==> src/rtl/mcp23s17_spi_slave_if.sv <==
// SPI pin bundle between an MCP23S17-style responder and its bus master.
// Latency/backpressure: none; plain wires, SPI has no flow control.
interface mcp23s17_spi_slave_if;
   logic cs;
   logic sck;
   logic mosi;
   logic miso;
   logic miso_oe;

   modport slave  (input cs, sck, mosi, output miso, miso_oe);
   modport master (output cs, sck, mosi, input miso, miso_oe);
endinterface

==> src/rtl/mcp23s17_spi_slave.sv <==
// MCP23S17 register-subset emulation behind an oversampled SPI mode-0 responder.
// Latency: 3 clk from pin edge to action; no backpressure, sck half-period must be >= 4 clk.
module mcp23s17_spi_slave #(
   parameter logic [2:0] HW_ADDR = 3'b000
) (
   input  logic                        clk,
   input  logic                        rst,
   mcp23s17_spi_slave_if.slave         spi,
   input  logic [7:0]                  gpa_in_i,
   input  logic [7:0]                  gpb_in_i,
   output logic [7:0]                  gpa_out_o,
   output logic [7:0]                  gpa_oe_o,
   output logic [7:0]                  gpb_out_o,
   output logic [7:0]                  gpb_oe_o,
   output logic                        inta_o,
   output logic                        intb_o
);
   localparam logic [1:0] ST_OPCODE = 2'd0;
   localparam logic [1:0] ST_ADDR   = 2'd1;
   localparam logic [1:0] ST_DATA   = 2'd2;
   localparam logic [1:0] ST_IGNORE = 2'd3;

   logic [1:0] cs_sync_q, mosi_sync_q;
   logic [2:0] sck_sync_q;
   logic [7:0] gpa_m_q, gpa_s_q, gpa_prev_q, gpb_m_q, gpb_s_q, gpb_prev_q;
   logic [1:0] state_q, state_d;
   logic [2:0] bit_cnt_q;
   logic [6:0] rx_q;
   logic [7:0] shreg_q, ptr_q, ptr_d;
   logic       rw_q, miso_q, miso_oe_q;
   logic [7:0] iodira_q, iodirb_q, gpintena_q, gpintenb_q, iocon_q, gppua_q, gppub_q;
   logic [7:0] intfa_q, intfb_q, intfa_d, intfb_d, intcapa_q, intcapb_q, olata_q, olatb_q;
   logic [7:0] gpa_out_q, gpa_oe_q, gpb_out_q, gpb_oe_q;

   logic       cs_s, sck_rise, sck_fall, byte_done, load_vld, wr_vld;
   logic       clr_a, clr_b, cap_a, cap_b, int_a, int_b, pin_a, pin_b;
   logic [7:0] rx_byte, ptr_nxt, load_addr, rd_dat, gpio_a_val, gpio_b_val, set_a, set_b;

   assign cs_s      = cs_sync_q[1];
   assign sck_rise  =  sck_sync_q[1] & ~sck_sync_q[2];
   assign sck_fall  = ~sck_sync_q[1] &  sck_sync_q[2];
   assign rx_byte   = {rx_q, mosi_sync_q[1]};
   assign byte_done = ~cs_s & sck_rise & (bit_cnt_q == 3'd7);

   assign ptr_nxt   = iocon_q[5] ? ptr_q : ((ptr_q == 8'h15) ? 8'h00 : ptr_q + 8'd1);
   assign load_vld  = byte_done & rw_q & ((state_q == ST_ADDR) | (state_q == ST_DATA));
   assign load_addr = (state_q == ST_ADDR) ? rx_byte : ptr_nxt;
   assign wr_vld    = byte_done & ~rw_q & (state_q == ST_DATA);

   assign gpio_a_val = (gpa_s_q & iodira_q) | (olata_q & ~iodira_q);
   assign gpio_b_val = (gpb_s_q & iodirb_q) | (olatb_q & ~iodirb_q);

   always_comb begin
      rd_dat = 8'h00;
      case (load_addr)
         8'h00: rd_dat = iodira_q;
         8'h01: rd_dat = iodirb_q;
         8'h04: rd_dat = gpintena_q;
         8'h05: rd_dat = gpintenb_q;
         8'h0A, 8'h0B: rd_dat = iocon_q;
         8'h0C: rd_dat = gppua_q;
         8'h0D: rd_dat = gppub_q;
         8'h0E: rd_dat = intfa_q;
         8'h0F: rd_dat = intfb_q;
         8'h10: rd_dat = intcapa_q;
         8'h11: rd_dat = intcapb_q;
         8'h12: rd_dat = gpio_a_val;
         8'h13: rd_dat = gpio_b_val;
         8'h14: rd_dat = olata_q;
         8'h15: rd_dat = olatb_q;
         default: rd_dat = 8'h00;
      endcase
   end

   always_comb begin
      state_d = state_q;
      ptr_d   = ptr_q;
      if (cs_s) begin
         state_d = ST_OPCODE;
      end else if (byte_done) begin
         case (state_q)
            ST_OPCODE: state_d = (rx_byte[7:4] == 4'b0100 &&
                                  (!iocon_q[3] || rx_byte[3:1] == HW_ADDR)) ? ST_ADDR : ST_IGNORE;
            ST_ADDR: begin
               state_d = ST_DATA;
               ptr_d   = rx_byte;
            end
            ST_DATA: ptr_d = ptr_nxt;
            default: ;
         endcase
      end
   end

   // A simultaneous set and clear keeps the new flags and recaptures the port.
   assign clr_a   = load_vld & ((load_addr == 8'h12) | (load_addr == 8'h10));
   assign clr_b   = load_vld & ((load_addr == 8'h13) | (load_addr == 8'h11));
   assign set_a   = (gpa_s_q ^ gpa_prev_q) & gpintena_q;
   assign set_b   = (gpb_s_q ^ gpb_prev_q) & gpintenb_q;
   assign intfa_d = (clr_a ? 8'h00 : intfa_q) | set_a;
   assign intfb_d = (clr_b ? 8'h00 : intfb_q) | set_b;
   assign cap_a   = (|set_a) & (clr_a | ~(|intfa_q));
   assign cap_b   = (|set_b) & (clr_b | ~(|intfb_q));

   assign int_a  = |intfa_q;
   assign int_b  = |intfb_q;
   assign pin_a  = iocon_q[6] ? (int_a | int_b) : int_a;
   assign pin_b  = iocon_q[6] ? (int_a | int_b) : int_b;
   assign inta_o = iocon_q[1] ? pin_a : ~pin_a;
   assign intb_o = iocon_q[1] ? pin_b : ~pin_b;

   assign spi.miso    = miso_q;
   assign spi.miso_oe = miso_oe_q;
   assign gpa_out_o   = gpa_out_q;
   assign gpa_oe_o    = gpa_oe_q;
   assign gpb_out_o   = gpb_out_q;
   assign gpb_oe_o    = gpb_oe_q;

   always_ff @(posedge clk) begin
      if (rst) begin
         cs_sync_q  <= 2'b11;   sck_sync_q <= 3'b000;  mosi_sync_q <= 2'b00;
         gpa_m_q    <= 8'h00;   gpa_s_q    <= 8'h00;   gpa_prev_q  <= 8'h00;
         gpb_m_q    <= 8'h00;   gpb_s_q    <= 8'h00;   gpb_prev_q  <= 8'h00;
         state_q    <= ST_OPCODE; bit_cnt_q <= 3'd0;   rx_q        <= 7'h00;
         shreg_q    <= 8'h00;   ptr_q      <= 8'h00;   rw_q        <= 1'b0;
         miso_q     <= 1'b0;    miso_oe_q  <= 1'b0;
         iodira_q   <= 8'hFF;   iodirb_q   <= 8'hFF;   iocon_q     <= 8'h00;
         gpintena_q <= 8'h00;   gpintenb_q <= 8'h00;
         gppua_q    <= 8'h00;   gppub_q    <= 8'h00;
         intfa_q    <= 8'h00;   intfb_q    <= 8'h00;
         intcapa_q  <= 8'h00;   intcapb_q  <= 8'h00;
         olata_q    <= 8'h00;   olatb_q    <= 8'h00;
         gpa_out_q  <= 8'h00;   gpa_oe_q   <= 8'h00;
         gpb_out_q  <= 8'h00;   gpb_oe_q   <= 8'h00;
      end else begin
         cs_sync_q   <= {cs_sync_q[0], spi.cs};
         sck_sync_q  <= {sck_sync_q[1:0], spi.sck};
         mosi_sync_q <= {mosi_sync_q[0], spi.mosi};
         gpa_m_q <= gpa_in_i;  gpa_s_q <= gpa_m_q;  gpa_prev_q <= gpa_s_q;
         gpb_m_q <= gpb_in_i;  gpb_s_q <= gpb_m_q;  gpb_prev_q <= gpb_s_q;

         state_q   <= state_d;
         ptr_q     <= ptr_d;
         miso_oe_q <= ~cs_s & (state_d == ST_DATA) & rw_q;
         if (cs_s) begin
            bit_cnt_q <= 3'd0;
         end else begin
            if (sck_rise) begin
               rx_q      <= rx_byte[6:0];
               bit_cnt_q <= bit_cnt_q + 3'd1;
            end
            // The fall right after a byte boundary keeps the freshly loaded MSB.
            if (sck_fall) begin
               if (bit_cnt_q != 3'd0) begin
                  shreg_q <= {shreg_q[6:0], 1'b0};
                  miso_q  <= shreg_q[6];
               end else begin
                  miso_q  <= shreg_q[7];
               end
            end
            if (load_vld) begin
               shreg_q <= rd_dat;
               miso_q  <= rd_dat[7];
            end
         end
         if (byte_done && state_q == ST_OPCODE) rw_q <= rx_byte[0];

         if (wr_vld) begin
            case (ptr_q)
               8'h00: iodira_q   <= rx_byte;
               8'h01: iodirb_q   <= rx_byte;
               8'h04: gpintena_q <= rx_byte;
               8'h05: gpintenb_q <= rx_byte;
               8'h0A, 8'h0B: iocon_q <= rx_byte & 8'h7E;
               8'h0C: gppua_q    <= rx_byte;
               8'h0D: gppub_q    <= rx_byte;
               8'h12, 8'h14: olata_q <= rx_byte;
               8'h13, 8'h15: olatb_q <= rx_byte;
               default: ;
            endcase
         end

         intfa_q <= intfa_d;
         intfb_q <= intfb_d;
         if (cap_a) intcapa_q <= gpa_s_q;
         if (cap_b) intcapb_q <= gpb_s_q;

         gpa_out_q <= olata_q;  gpa_oe_q <= ~iodira_q;
         gpb_out_q <= olatb_q;  gpb_oe_q <= ~iodirb_q;
      end
   end
endmodule

==> src/flat_wrapper.sv <==
// flat-port wrapper written by rule: the top's interface ports become plain ports
module mcp23s17_spi_slave_flat 
#(
   parameter logic [2:0] HW_ADDR = 3'b000
)
  (clk, rst, gpa_in_i, gpb_in_i, gpa_out_o, gpa_oe_o, gpb_out_o, gpb_oe_o, inta_o, intb_o, spi_cs, spi_sck, spi_mosi, spi_miso, spi_miso_oe);
  mcp23s17_spi_slave_if spi_i ();
  input  logic clk;
  input  logic rst;
  input  logic [7:0] gpa_in_i;
  input  logic [7:0] gpb_in_i;
  output logic [7:0] gpa_out_o;
  output logic [7:0] gpa_oe_o;
  output logic [7:0] gpb_out_o;
  output logic [7:0] gpb_oe_o;
  output logic inta_o;
  output logic intb_o;
  input wire logic [$bits(spi_i.cs)-1:0] spi_cs;
  input wire logic [$bits(spi_i.sck)-1:0] spi_sck;
  input wire logic [$bits(spi_i.mosi)-1:0] spi_mosi;
  output wire logic [$bits(spi_i.miso)-1:0] spi_miso;
  output wire logic [$bits(spi_i.miso_oe)-1:0] spi_miso_oe;
  assign spi_i.cs = spi_cs;
  assign spi_i.sck = spi_sck;
  assign spi_i.mosi = spi_mosi;
  assign spi_miso = spi_i.miso;
  assign spi_miso_oe = spi_i.miso_oe;
  mcp23s17_spi_slave #(.HW_ADDR(HW_ADDR)) u_core (.clk(clk), .rst(rst), .spi(spi_i), .gpa_in_i(gpa_in_i), .gpb_in_i(gpb_in_i), .gpa_out_o(gpa_out_o), .gpa_oe_o(gpa_oe_o), .gpb_out_o(gpb_out_o), .gpb_oe_o(gpb_oe_o), .inta_o(inta_o), .intb_o(intb_o));
endmodule
==> config.mk <==
export PLATFORM = ihp-sg13g2
export DESIGN_NAME = mcp23s17_spi_slave_flat
export DESIGN_NICKNAME = d
export VERILOG_FILES = /design/src/rtl/mcp23s17_spi_slave_if.sv /design/src/rtl/mcp23s17_spi_slave.sv /design/src/flat_wrapper.sv
export SDC_FILE = /design/constraint.sdc
export NUM_CORES = 1
export LEC_CHECK = 0
export BUFFER_PORTS_ARGS = -buffer_cell sg13g2_buf_4
export CAP_MARGIN = 30
export CORE_ASPECT_RATIO = 2
export CORE_MARGIN = 20
export CORE_UTILIZATION = 38
export DETAILED_ROUTE_END_ITERATION = 7
export PLACE_DENSITY = 0.65
export SLEW_MARGIN = 10
export SYNTH_ARGS = -nofsm -noshare
export SYNTH_HDL_FRONTEND = slang
export SYNTH_SLANG_ARGS = --single-unit
==> constraint.sdc <==
create_clock -name clk -period 4 [get_ports clk]
set_input_delay 0.6 -clock clk [delete_from_list [all_inputs] [get_ports clk]]
set_output_delay 0.6 -clock clk [all_outputs]
set_load 0.02 [all_outputs]
==> out/results.tsv, run 1 <==
stage	metric	value	unit
status	status	finished clean	
synth	synth_top_area_share	53.9	%
critical_path	crit_type	flop to flop	
critical_path	worst_path_most_repeated_cell	a221oi_1	
grt	grt-busiest-layer	Metal2	
min_path	whs_path_depth	1	
grt	grt_pass1_vias	8639	
clocking	cts_sinks	220	
grt	overflow	0	
sta	tns	0	ns
synth	synth.most_common_cell	dfrbpq_1	
pwr	power.density	210	nW/µm²
place	place_congestion	0.535	
clocking	cts_tree	built	
floorplan	start_util	38.4	%
finish	fillCellCount	3094	
min_path	hp-class	flop to flop	
finish	fin_nets	1454	
grt	antenna_found_initial	0	
sta	timing_hold_violations_final	0	
clocking	clkLatencyLatePin	0.25	ns
route	firstDrtPassIters	5	
floorplan	die_area	73600	µm²
route	wl_per_cell	32.3	µm
synth	netlist_instances	1141	
critical_path	worstPathRequired	4.10	ns
clocking	numCtsBuffers	33	
place	portBuffers	56	
floorplan	die_h	364	µm
clocking	root_buffer	buf_16	
sta	fin_crit	2.65	ns
grt	grtUsagemetal2	23.6	%
pwr	power	4910	µW
route	drtIter0Drc	663	
critical_path	timing.critical_path.fanout_max	8	
critical_path	max_stage_delay	0.40	ns
floorplan	core	52000	µm²
critical_path	worstPathCellList	buf_1 > nand3b_1 > or2_1 > a221oi_1 > nand2_1 > nor4_2 > nand3_1 > and3_1 > and4_1 > a221oi_1	
finish	regArea	10800	µm²
critical_path	endpoint_kind	flop	
clocking	clk_pin_slew	0.03	ns
critical_path	r2r_end	u_core.shreg_q[4]	
sta	setup_viol	0	
sta	rsz0062_at_grt	no	
sta	report.final.slew_viol_count	0	
critical_path	timing.reg2reg.worst_path_depth	10	
floorplan	rows	85	
synth	synth_cell_types	39	
synth	synth.area.top_cells	dfrbpq_1 54%, nand2_1 6.1%, mux2_1 5.0%	
run	drv_cap	0	
grt	gr-usage-metal3	8.99	%
sta	finalCritPeriodShare	66.3	%
synth	syn-cell-area	20000	µm²
clocking	ctsResizeCount	0	
clocking	htreeDepth	2	
critical_path	worstPathArrival	2.75	ns
pwr	p_leak	1.90	µW
finish	diodes	0	
finish	final_cells	1432	
grt	grt_max_degree	9	
grt	metal4_usage	2.62	%
sta	tightest_slew	0.613	ns
sta	drv_fanout	0	
synth	syn_avg_cell_area	17.5	µm²
place	dpl_cell_area	21900	µm²
place	placed_cells	1398	
synth	yosysTopAreaCell	dfrbpq_1	
critical_path	crit_slowest_cell	nor4_2	
synth	seq_area_frac_synth	53.9	%
grt	gr-usage-all-layers	8.27	%
synth	synth-warning-count	1	
finish	area_delta_synth_final	17.1	%
critical_path	worstReg2RegStart	u_core.ptr_q[2]	
finish	multiInputGateArea	8040	µm²
min_path	hp-start	u_core.gpb_m_q[4]	
finish	post-route-util	45.0	%
synth	ys.flop_type	dfrbpq_1	
pwr	ir_drop	2960	µV
critical_path	r2r_setup_slack	1.35	ns
grt	grt_first_pass_wirelength	67100	µm
finish	final_cell_area	23400	µm²
synth	ys_ff_latch	220	
route	drc_errors	0	
route	ant_nets	0	
sta	fmax	377	MHz
place	dp_hpwl	37400	µm
sta	max_slew_margin	75.6	%
floorplan	num_tap_cells	0	
min_path	min_to	u_core.gpb_s_q[4]	
route	via_per_inst	6.31	
route	vias	9030	
sta	fin_skew	0.00814	ns
finish	drive_above_1_share	8.03	%
clocking	postCtsHoldBufs	0	
floorplan	die_w	202	µm
clocking	postCtsSetupRepairBufs	0	
floorplan	ios	57	
critical_path	critPathLaunchType	flop	
route	wl	46200	µm
synth	ys_top_cells_by_count	220 x dfrbpq_1, 169 x nand2_1, 107 x a21oi_1	
clocking	clockBufferDepth	3	
-- logic make-up (layout without fill, tap and decap cells) --
group           count (synthesis)  in the layout  synth area share (%)
flops                         220            220                  53.9
compound gates                197            197                  9.87
other cells                     1            220                0.0363
mux                            55             55                  4.99
simple gates                  531            531                  23.7
xor+xnor                       23             23                  1.67
buf+inv                       114            186                  5.79
-- layout make-up --
type,count,share of cell area [%]
sequential,220,46.1
timing repair buffer,137,5.99
tie,220,6.82
clock inverter,1,0.0465
inverter,15,0.349
multi-input combinational,806,34.3
clock buffer,33,6.40
-- critical path: cells and delay by family, from the launching register on --
family	cells	cell delay, ns
AOI/OAI and AO/OA	2	0.43
buffers and inverters	1	0.21
DFF	1	0.25
and+or+nand+nor	7	1.62
-- per-layer routing --
| metal | part of all wire (%) | routed length, µm | vias to the layer above |
|---|---|---|---|
| Metal1 | - | - | 4413 |
| Metal2 | 54 | 25200 | 4107 |
| Metal3 | 31 | 14600 | 500 |
| Metal4 | 14 | 6450 | 10 |
| Metal5 | 0.10 | 47 | - |
-- cell usage in the layout (no fill, tap or decap), types with 2 or more instances in the layout --
cell / n
dfrbpq_1: 220
buf_1: 81
a21o_1: 5
nand3_1: 21
nand4_1: 11
nor2b_1: 106
a22oi_1: 32
a221oi_1: 19
nor2b_2: 2
xor2_1: 20
inv_1: 15
nor2_1: 50
buf_16: 33
and4_1: 4
or3_1: 5
nor4_1: 19
and2_1: 16
nor3_1: 21
and3_1: 4
xnor2_1: 3
nor3_2: 8
or2_1: 27
nand2b_1: 46
nor2_2: 3
mux2_1: 55
buf_4: 56
o21ai_1: 33
nor4_2: 7
a21oi_1: 107
tiehi: 220
nand3b_1: 8
nand2_1: 169
-- metrics by stage --
step                      setup slack [ns]  hold slack, ns
final                                 1.35           0.255
after global routing                  1.17           0.259
after CTS                             1.43           0.252
after detailed placement              1.42           0.248
after global placement                1.47           0.248
after floorplan                       2.12           0.232
-- power breakdown --
part	total [µW]	switching, µW	internal [µW]
Sequential	2990	9.86	2980
Clock	1840	635	1200
Combinational	84.1	54.0	30.0
Total	4910	699	4210
-- worst max path at each step --
stage / endpoint / from / slack (ns)
floorplan: u_core.shreg_q[4] / u_core.iocon_q[5] / 2.12
global placement: u_core.shreg_q[4] / u_core.ptr_q[2] / 1.47
detailed placement: u_core.intcapa_q[6] / u_core.ptr_q[1] / 1.42
CTS: u_core.intcapa_q[0] / u_core.ptr_q[1] / 1.43
global route: u_core.intcapa_q[0] / u_core.ptr_q[1] / 1.17
finish: u_core.shreg_q[4] / u_core.ptr_q[2] / 1.35
Power figures use the tool's default switching activity.
==> run 2, diff against run 1 <==
--- a/config.mk
+++ b/config.mk
@@ -11,7 +11,7 @@
 export CORE_MARGIN = 20
 export CORE_UTILIZATION = 38
 export DETAILED_ROUTE_END_ITERATION = 7
-export PLACE_DENSITY = 0.65
+export PLACE_DENSITY = 0.67
 export SLEW_MARGIN = 10
 export SYNTH_ARGS = -nofsm -noshare
 export SYNTH_HDL_FRONTEND = slang
==> constraint.sdc (replaced) <==
create_clock -name clk -period 2.2 [get_ports clk]
set_input_delay 0.33 -clock clk [delete_from_list [all_inputs] [get_ports clk]]
set_output_delay 0.33 -clock clk [all_outputs]
set_load 0.02 [all_outputs]
==> out/results.tsv, run 2 (synthesis results as in run 1) <==
stage	metric	value	unit
status	status	finished clean	
grt	overflow	0	
sta	timing_hold_violations_final	0	
pwr	power_frac_clock	37.4	%
critical_path	worstPathArrival	2.22	ns
grt	gr-usage-all-layers	8.17	%
floorplan	die_w	202	µm
floorplan	num_tap_cells	0	
clocking	clk_pin_slew	0.03	ns
clocking	postCtsHoldBufs	0	
clocking	cts_sinks	220	
sta	fmax	475	MHz
place	dp_hpwl	37500	µm
sta	finalCritPeriodShare	95.7	%
route	wl	46000	µm
sta	fin_skew	0.00987	ns
place	placed_cells	1433	
min_path	hp-start	gpa_in_i[2]	
clocking	htreeDepth	2	
critical_path	timing.critical_path.fanout_max	8	
pwr	p_seq_share	60.8	%
route	drc_errors	0	
floorplan	die_h	364	µm
floorplan	start_util	38.4	%
sta	setup_viol	0	
floorplan	ios	57	
critical_path	crit_type	flop to flop	
critical_path	worstReg2RegStart	u_core.ptr_q[5]	
sta	drv_fanout	0	
clocking	numCtsBuffers	33	
pwr	power	8930	µW
sta	tightest_slew	0.448	ns
sta	max_slew_margin	82.1	%
pwr	pwr-share-comb	1.7	%
pwr	internal_power	7660	µW
sta	hold_slack	0.230	ns
critical_path	endpoint_kind	flop	
pwr	p_sw_share	14.2	%
route	wl_per_cell	31.0	µm
clocking	clkLatencyLatePin	0.25	ns
run	drv_cap	0	
floorplan	rows	85	
floorplan	core	52000	µm²
route	vias	9217	
route	firstDrtPassIters	5	
clocking	clockBufferDepth	3	
clocking	root_buffer	buf_16	
pwr	p_leak	1.87	µW
grt	grt_max_degree	9	
min_path	hp-class	primary input to flop	
grt	grt_first_pass_wirelength	66300	µm
critical_path	critPathLaunchType	flop	
grt	antenna_found_initial	0	
finish	final_cells	1482	
sta	tns	0	ns
route	via_per_inst	6.22	
finish	fin_nets	1504	
sta	report.final.slew_viol_count	0	
critical_path	startpoint	u_core.ptr_q[5]	
floorplan	die_area	73600	µm²
pwr	power_switching	1270	µW
finish	area_delta_synth_final	19.3	%
finish	final_cell_mix	220 x dfrbpq_1, 220 x tiehi, 168 x nand2_1, 112 x buf_1, 107 x a21oi_1	
pwr	power.density	375	nW/µm²
sta	fin_crit	2.11	ns
clocking	cts_tree	built	
place	place_congestion	0.534	
finish	fillCellCount	3086	
finish	drive_above_1_share	9.24	%
route	ant_nets	0	
finish	diodes	0	
place	portBuffers	56	
sta	rsz0062_at_grt	no	
grt	grt_pass1_vias	8490	
pwr	ir_drop	6160	µV
route	drtIter0Drc	754	
critical_path	worstPathRequired	2.31	ns
==> run 2: cell type report <==
cell class / instances / area (µm²) / share of cell area [%]
tie: 220 / 1600 / 6.70
clock buffer: 33 / 1500 / 6.28
inverter: 15 / 81.6 / 0.343
clock inverter: 1 / 10.9 / 0.0457
sequential: 220 / 10800 / 45.2
timing repair buffer: 187 / 1820 / 7.63
multi-input combinational: 806 / 8060 / 33.8
==> run 2: path summary, 6_finish.rpt <==
kind	end	slack, ns	cells after the start
hold / removal	u_core.gpa_m_q[2]	0.23	2
hold reg to reg	u_core.gpa_s_q[3]	0.25	1
setup / recovery	u_core.shreg_q[6]	0.09	13
setup reg to reg	u_core.shreg_q[6]	0.09	13
==> run 2: repair_timing <==
item | CTS | global route
resized for setup | 0 | 11
setup buffers | 0 | 15
endpoints found under the setup margin | 0 | 25
endpoints found under the hold margin | 0 | 0
==> run 2: critical path, stage by stage, from the launching register on <==
cell and delay, ns:
dfrbpq_1 0.24, or3_1 0.25, or2_1 0.19, a221oi_1 0.24
buf_1 0.15, buf_2 0.14, nand2_1 0.11, nor4_2 0.14
buf_2 0.14, buf_1 0.10, a22oi_1 0.07, nand2_1 0.06
nor4_1 0.05, nor4_1 0.10
==> run 2: per-stage QoR <==
stage | setup WS, ns | utilization (%) | area [µm²]
2_1_floorplan | 0.323 | - | 21600
3_3_place_gp | 0.0370 | 42.7 | 22200
3_5_place_dp | 0.0175 | 42.7 | 22200
4_1_cts | 0.00336 | 45.6 | 23700
5_1_grt | 0.000768 | 45.9 | 23800
6_report | 0.0943 | 45.9 | 23800
==> run 2: power groups by stage <==
stage	sequential, µW	clock, µW	combinational [µW]
finish	5430	3340	155
global route	5430	3510	174
CTS	5430	3370	149
detailed placement	5470	0	149
global placement	5470	0	148
floorplan	5460	0	106
==> run 2: routing by layer <==
metal | wire (µm) | track usage, % | part of all wire (%)
Metal2 | 24800 | 23.7 | 54
Metal3 | 14500 | 8.76 | 31
Metal4 | 6680 | 2.39 | 15
Metal5 | 5 | 0 | 0.011
==> run 3, diff against run 2 <==
--- a/config.mk
+++ b/config.mk
@@ -5,13 +5,13 @@
 export SDC_FILE = /design/constraint.sdc
 export NUM_CORES = 1
 export LEC_CHECK = 0
-export BUFFER_PORTS_ARGS = -buffer_cell sg13g2_buf_4
 export CAP_MARGIN = 30
 export CORE_ASPECT_RATIO = 2
 export CORE_MARGIN = 20
 export CORE_UTILIZATION = 38
 export DETAILED_ROUTE_END_ITERATION = 7
-export PLACE_DENSITY = 0.67
+export DONT_BUFFER_PORTS = 1
+export PLACE_DENSITY = 0.66
 export SLEW_MARGIN = 10
 export SYNTH_ARGS = -nofsm -noshare
 export SYNTH_HDL_FRONTEND = slang
==> out/results.tsv, run 3 (synthesis results as in run 1) <==
stage	metric	value	unit
sta	fmax	469	MHz
place	dp_hpwl	36700	µm
route	firstDrtPassIters	5	
status	status	finished clean	
critical_path	endpoint_kind	flop	
place	portBuffers	0	
pwr	p_seq_share	61.3	%
route	wl	46600	µm
pwr	pwr-share-comb	1.0	%
min_path	hp-start	rst	
floorplan	start_util	38.4	%
route	ant_nets	0	
run	drv_cap	0	
route	drc_errors	0	
clocking	clockBufferDepth	3	
floorplan	num_tap_cells	0	
floorplan	die_h	364	µm
critical_path	worstPathArrival	2.24	ns
grt	grt_max_degree	222	
sta	drv_fanout	0	
critical_path	timing.critical_path.fanout_max	8	
route	via_per_inst	6.46	
critical_path	startpoint	u_core.ptr_q[2]	
sta	rsz0062_at_grt	yes	
route	drtIter0Drc	738	
critical_path	crit_type	flop to flop	
clocking	root_buffer	buf_16	
sta	max_slew_margin	84.5	%
grt	overflow	0	
sta	finalCritPeriodShare	96.9	%
route	vias	8932	
clocking	clk_pin_slew	0.03	ns
floorplan	die_w	202	µm
finish	drive_above_1_share	5.79	%
grt	grt_first_pass_wirelength	66500	µm
pwr	internal_power	7630	µW
floorplan	die_area	73600	µm²
clocking	numCtsBuffers	33	
place	dpl_worst_slack	-0.0203	ns
pwr	ir_drop	10300	µV
clocking	cts_tree	built	
finish	post-route-util	43.7	%
finish	area_delta_synth_final	13.8	%
finish	fin_nets	1404	
sta	timing_hold_violations_final	0	
place	place_congestion	0.551	
pwr	power_switching	1230	µW
sta	layout_setup_ws	0.0682	ns
clocking	htreeDepth	2	
finish	diodes	0	
min_path	hp-class	primary input to flop	
clocking	clkLatencyLatePin	0.26	ns
floorplan	rows	85	
sta	tightest_slew	0.387	ns
clocking	cts_sinks	220	
floorplan	ios	57	
grt	gr-usage-all-layers	8.27	%
sta	fin_crit	2.13	ns
critical_path	critPathLaunchType	flop	
pwr	p_leak	1.93	µW
grt	antenna_found_initial	0	
grt	grt_pass1_vias	8282	
critical_path	worstPathRequired	2.31	ns
sta	setup_viol	0	
critical_path	worstReg2RegStart	u_core.ptr_q[2]	
sta	report.final.slew_viol_count	0	
pwr	power_frac_clock	37.7	%
pwr	p_sw_share	13.9	%
floorplan	core	52000	µm²
pwr	power.density	390	nW/µm²
route	wl_per_cell	33.7	µm
finish	final_cell_mix	220 x dfrbpq_1, 220 x tiehi, 169 x nand2_1, 107 x a21oi_1, 105 x nor2b_1	
sta	fin_skew	0.00973	ns
## run 3: worst paths after layout
path,cells past startpoint,slack [ns],endpoint
worst max register to register,10,0.07,u_core.shreg_q[4]
worst min-delay path,1,0.15,u_core.gpa_m_q[1]
worst min register to register,1,0.25,u_core.gpb_s_q[6]
worst max-delay path,10,0.07,u_core.shreg_q[4]
## run 3: through the flow
step / std cells / hold WS, ns / total power [µW] / instance area, µm² / TNS, ns
5_1_grt: 1382 / 0.118 / 9050 / 22700 / -0.0497
3_3_place_gp: 1342 / 0.248 / 5550 / 21100 / -0.305
4_1_cts: 1376 / 0.131 / 8890 / 22600 / 0
2_1_floorplan: 1360 / 0.232 / 5570 / 21600 / 0
3_5_place_dp: 1342 / 0.249 / 5560 / 21100 / -0.0691
6_report: 1382 / 0.148 / 8860 / 22700 / 0
## run 3: cell type report
type                            instances  area, µm²
Clock buffer                           33       1500
Clock inverter                          1       10.9
Fill cell                            3123      29200
Inverter                               15       81.6
Multi-Input combinational cell        806       8080
Sequential cell                       220      10800
Tie cell                              220       1600
Timing Repair Buffer                   87        693
## run 3: critical path, cell delays in order, from the launching register on
cell and delay, ns:
dfrbpq_1 0.23, buf_1 0.19, inv_1 0.12, nor2_1 0.19, a221oi_1 0.24, or4_2 0.31
nor3_2 0.23, a22oi_1 0.16, and3_1 0.12, and4_1 0.07, a221oi_1 0.12
## run 3: power by group through the flow
| stage | Combinational [µW] | Sequential, µW | Clock (µW) |
|---|---|---|---|
| final | 86.5 | 5430 | 3340 |
| after global routing | 99.1 | 5430 | 3520 |
| after CTS | 80.3 | 5430 | 3380 |
| after detailed placement | 80.3 | 5480 | 0 |
| after global placement | 79.3 | 5480 | 0 |
| after floorplan | 106 | 5460 | 0 |
## run 3: layer usage
layer	part of all wire [%]	GRT usage [%]	wire length, µm	vias up
Metal1	-	-	-	4320
Metal2	54	23.7	25100	4067
Metal3	31	8.69	14500	527
Metal4	15	2.92	7040	18
Metal5	0.071	0	33	-
## run 3: timing repair
item,in CTS,in global routing
setup buffers,0,6
pin swaps,0,3
endpoints found under the setup margin,13,15
hold buffers,0,0
gates resized for setup,1,6
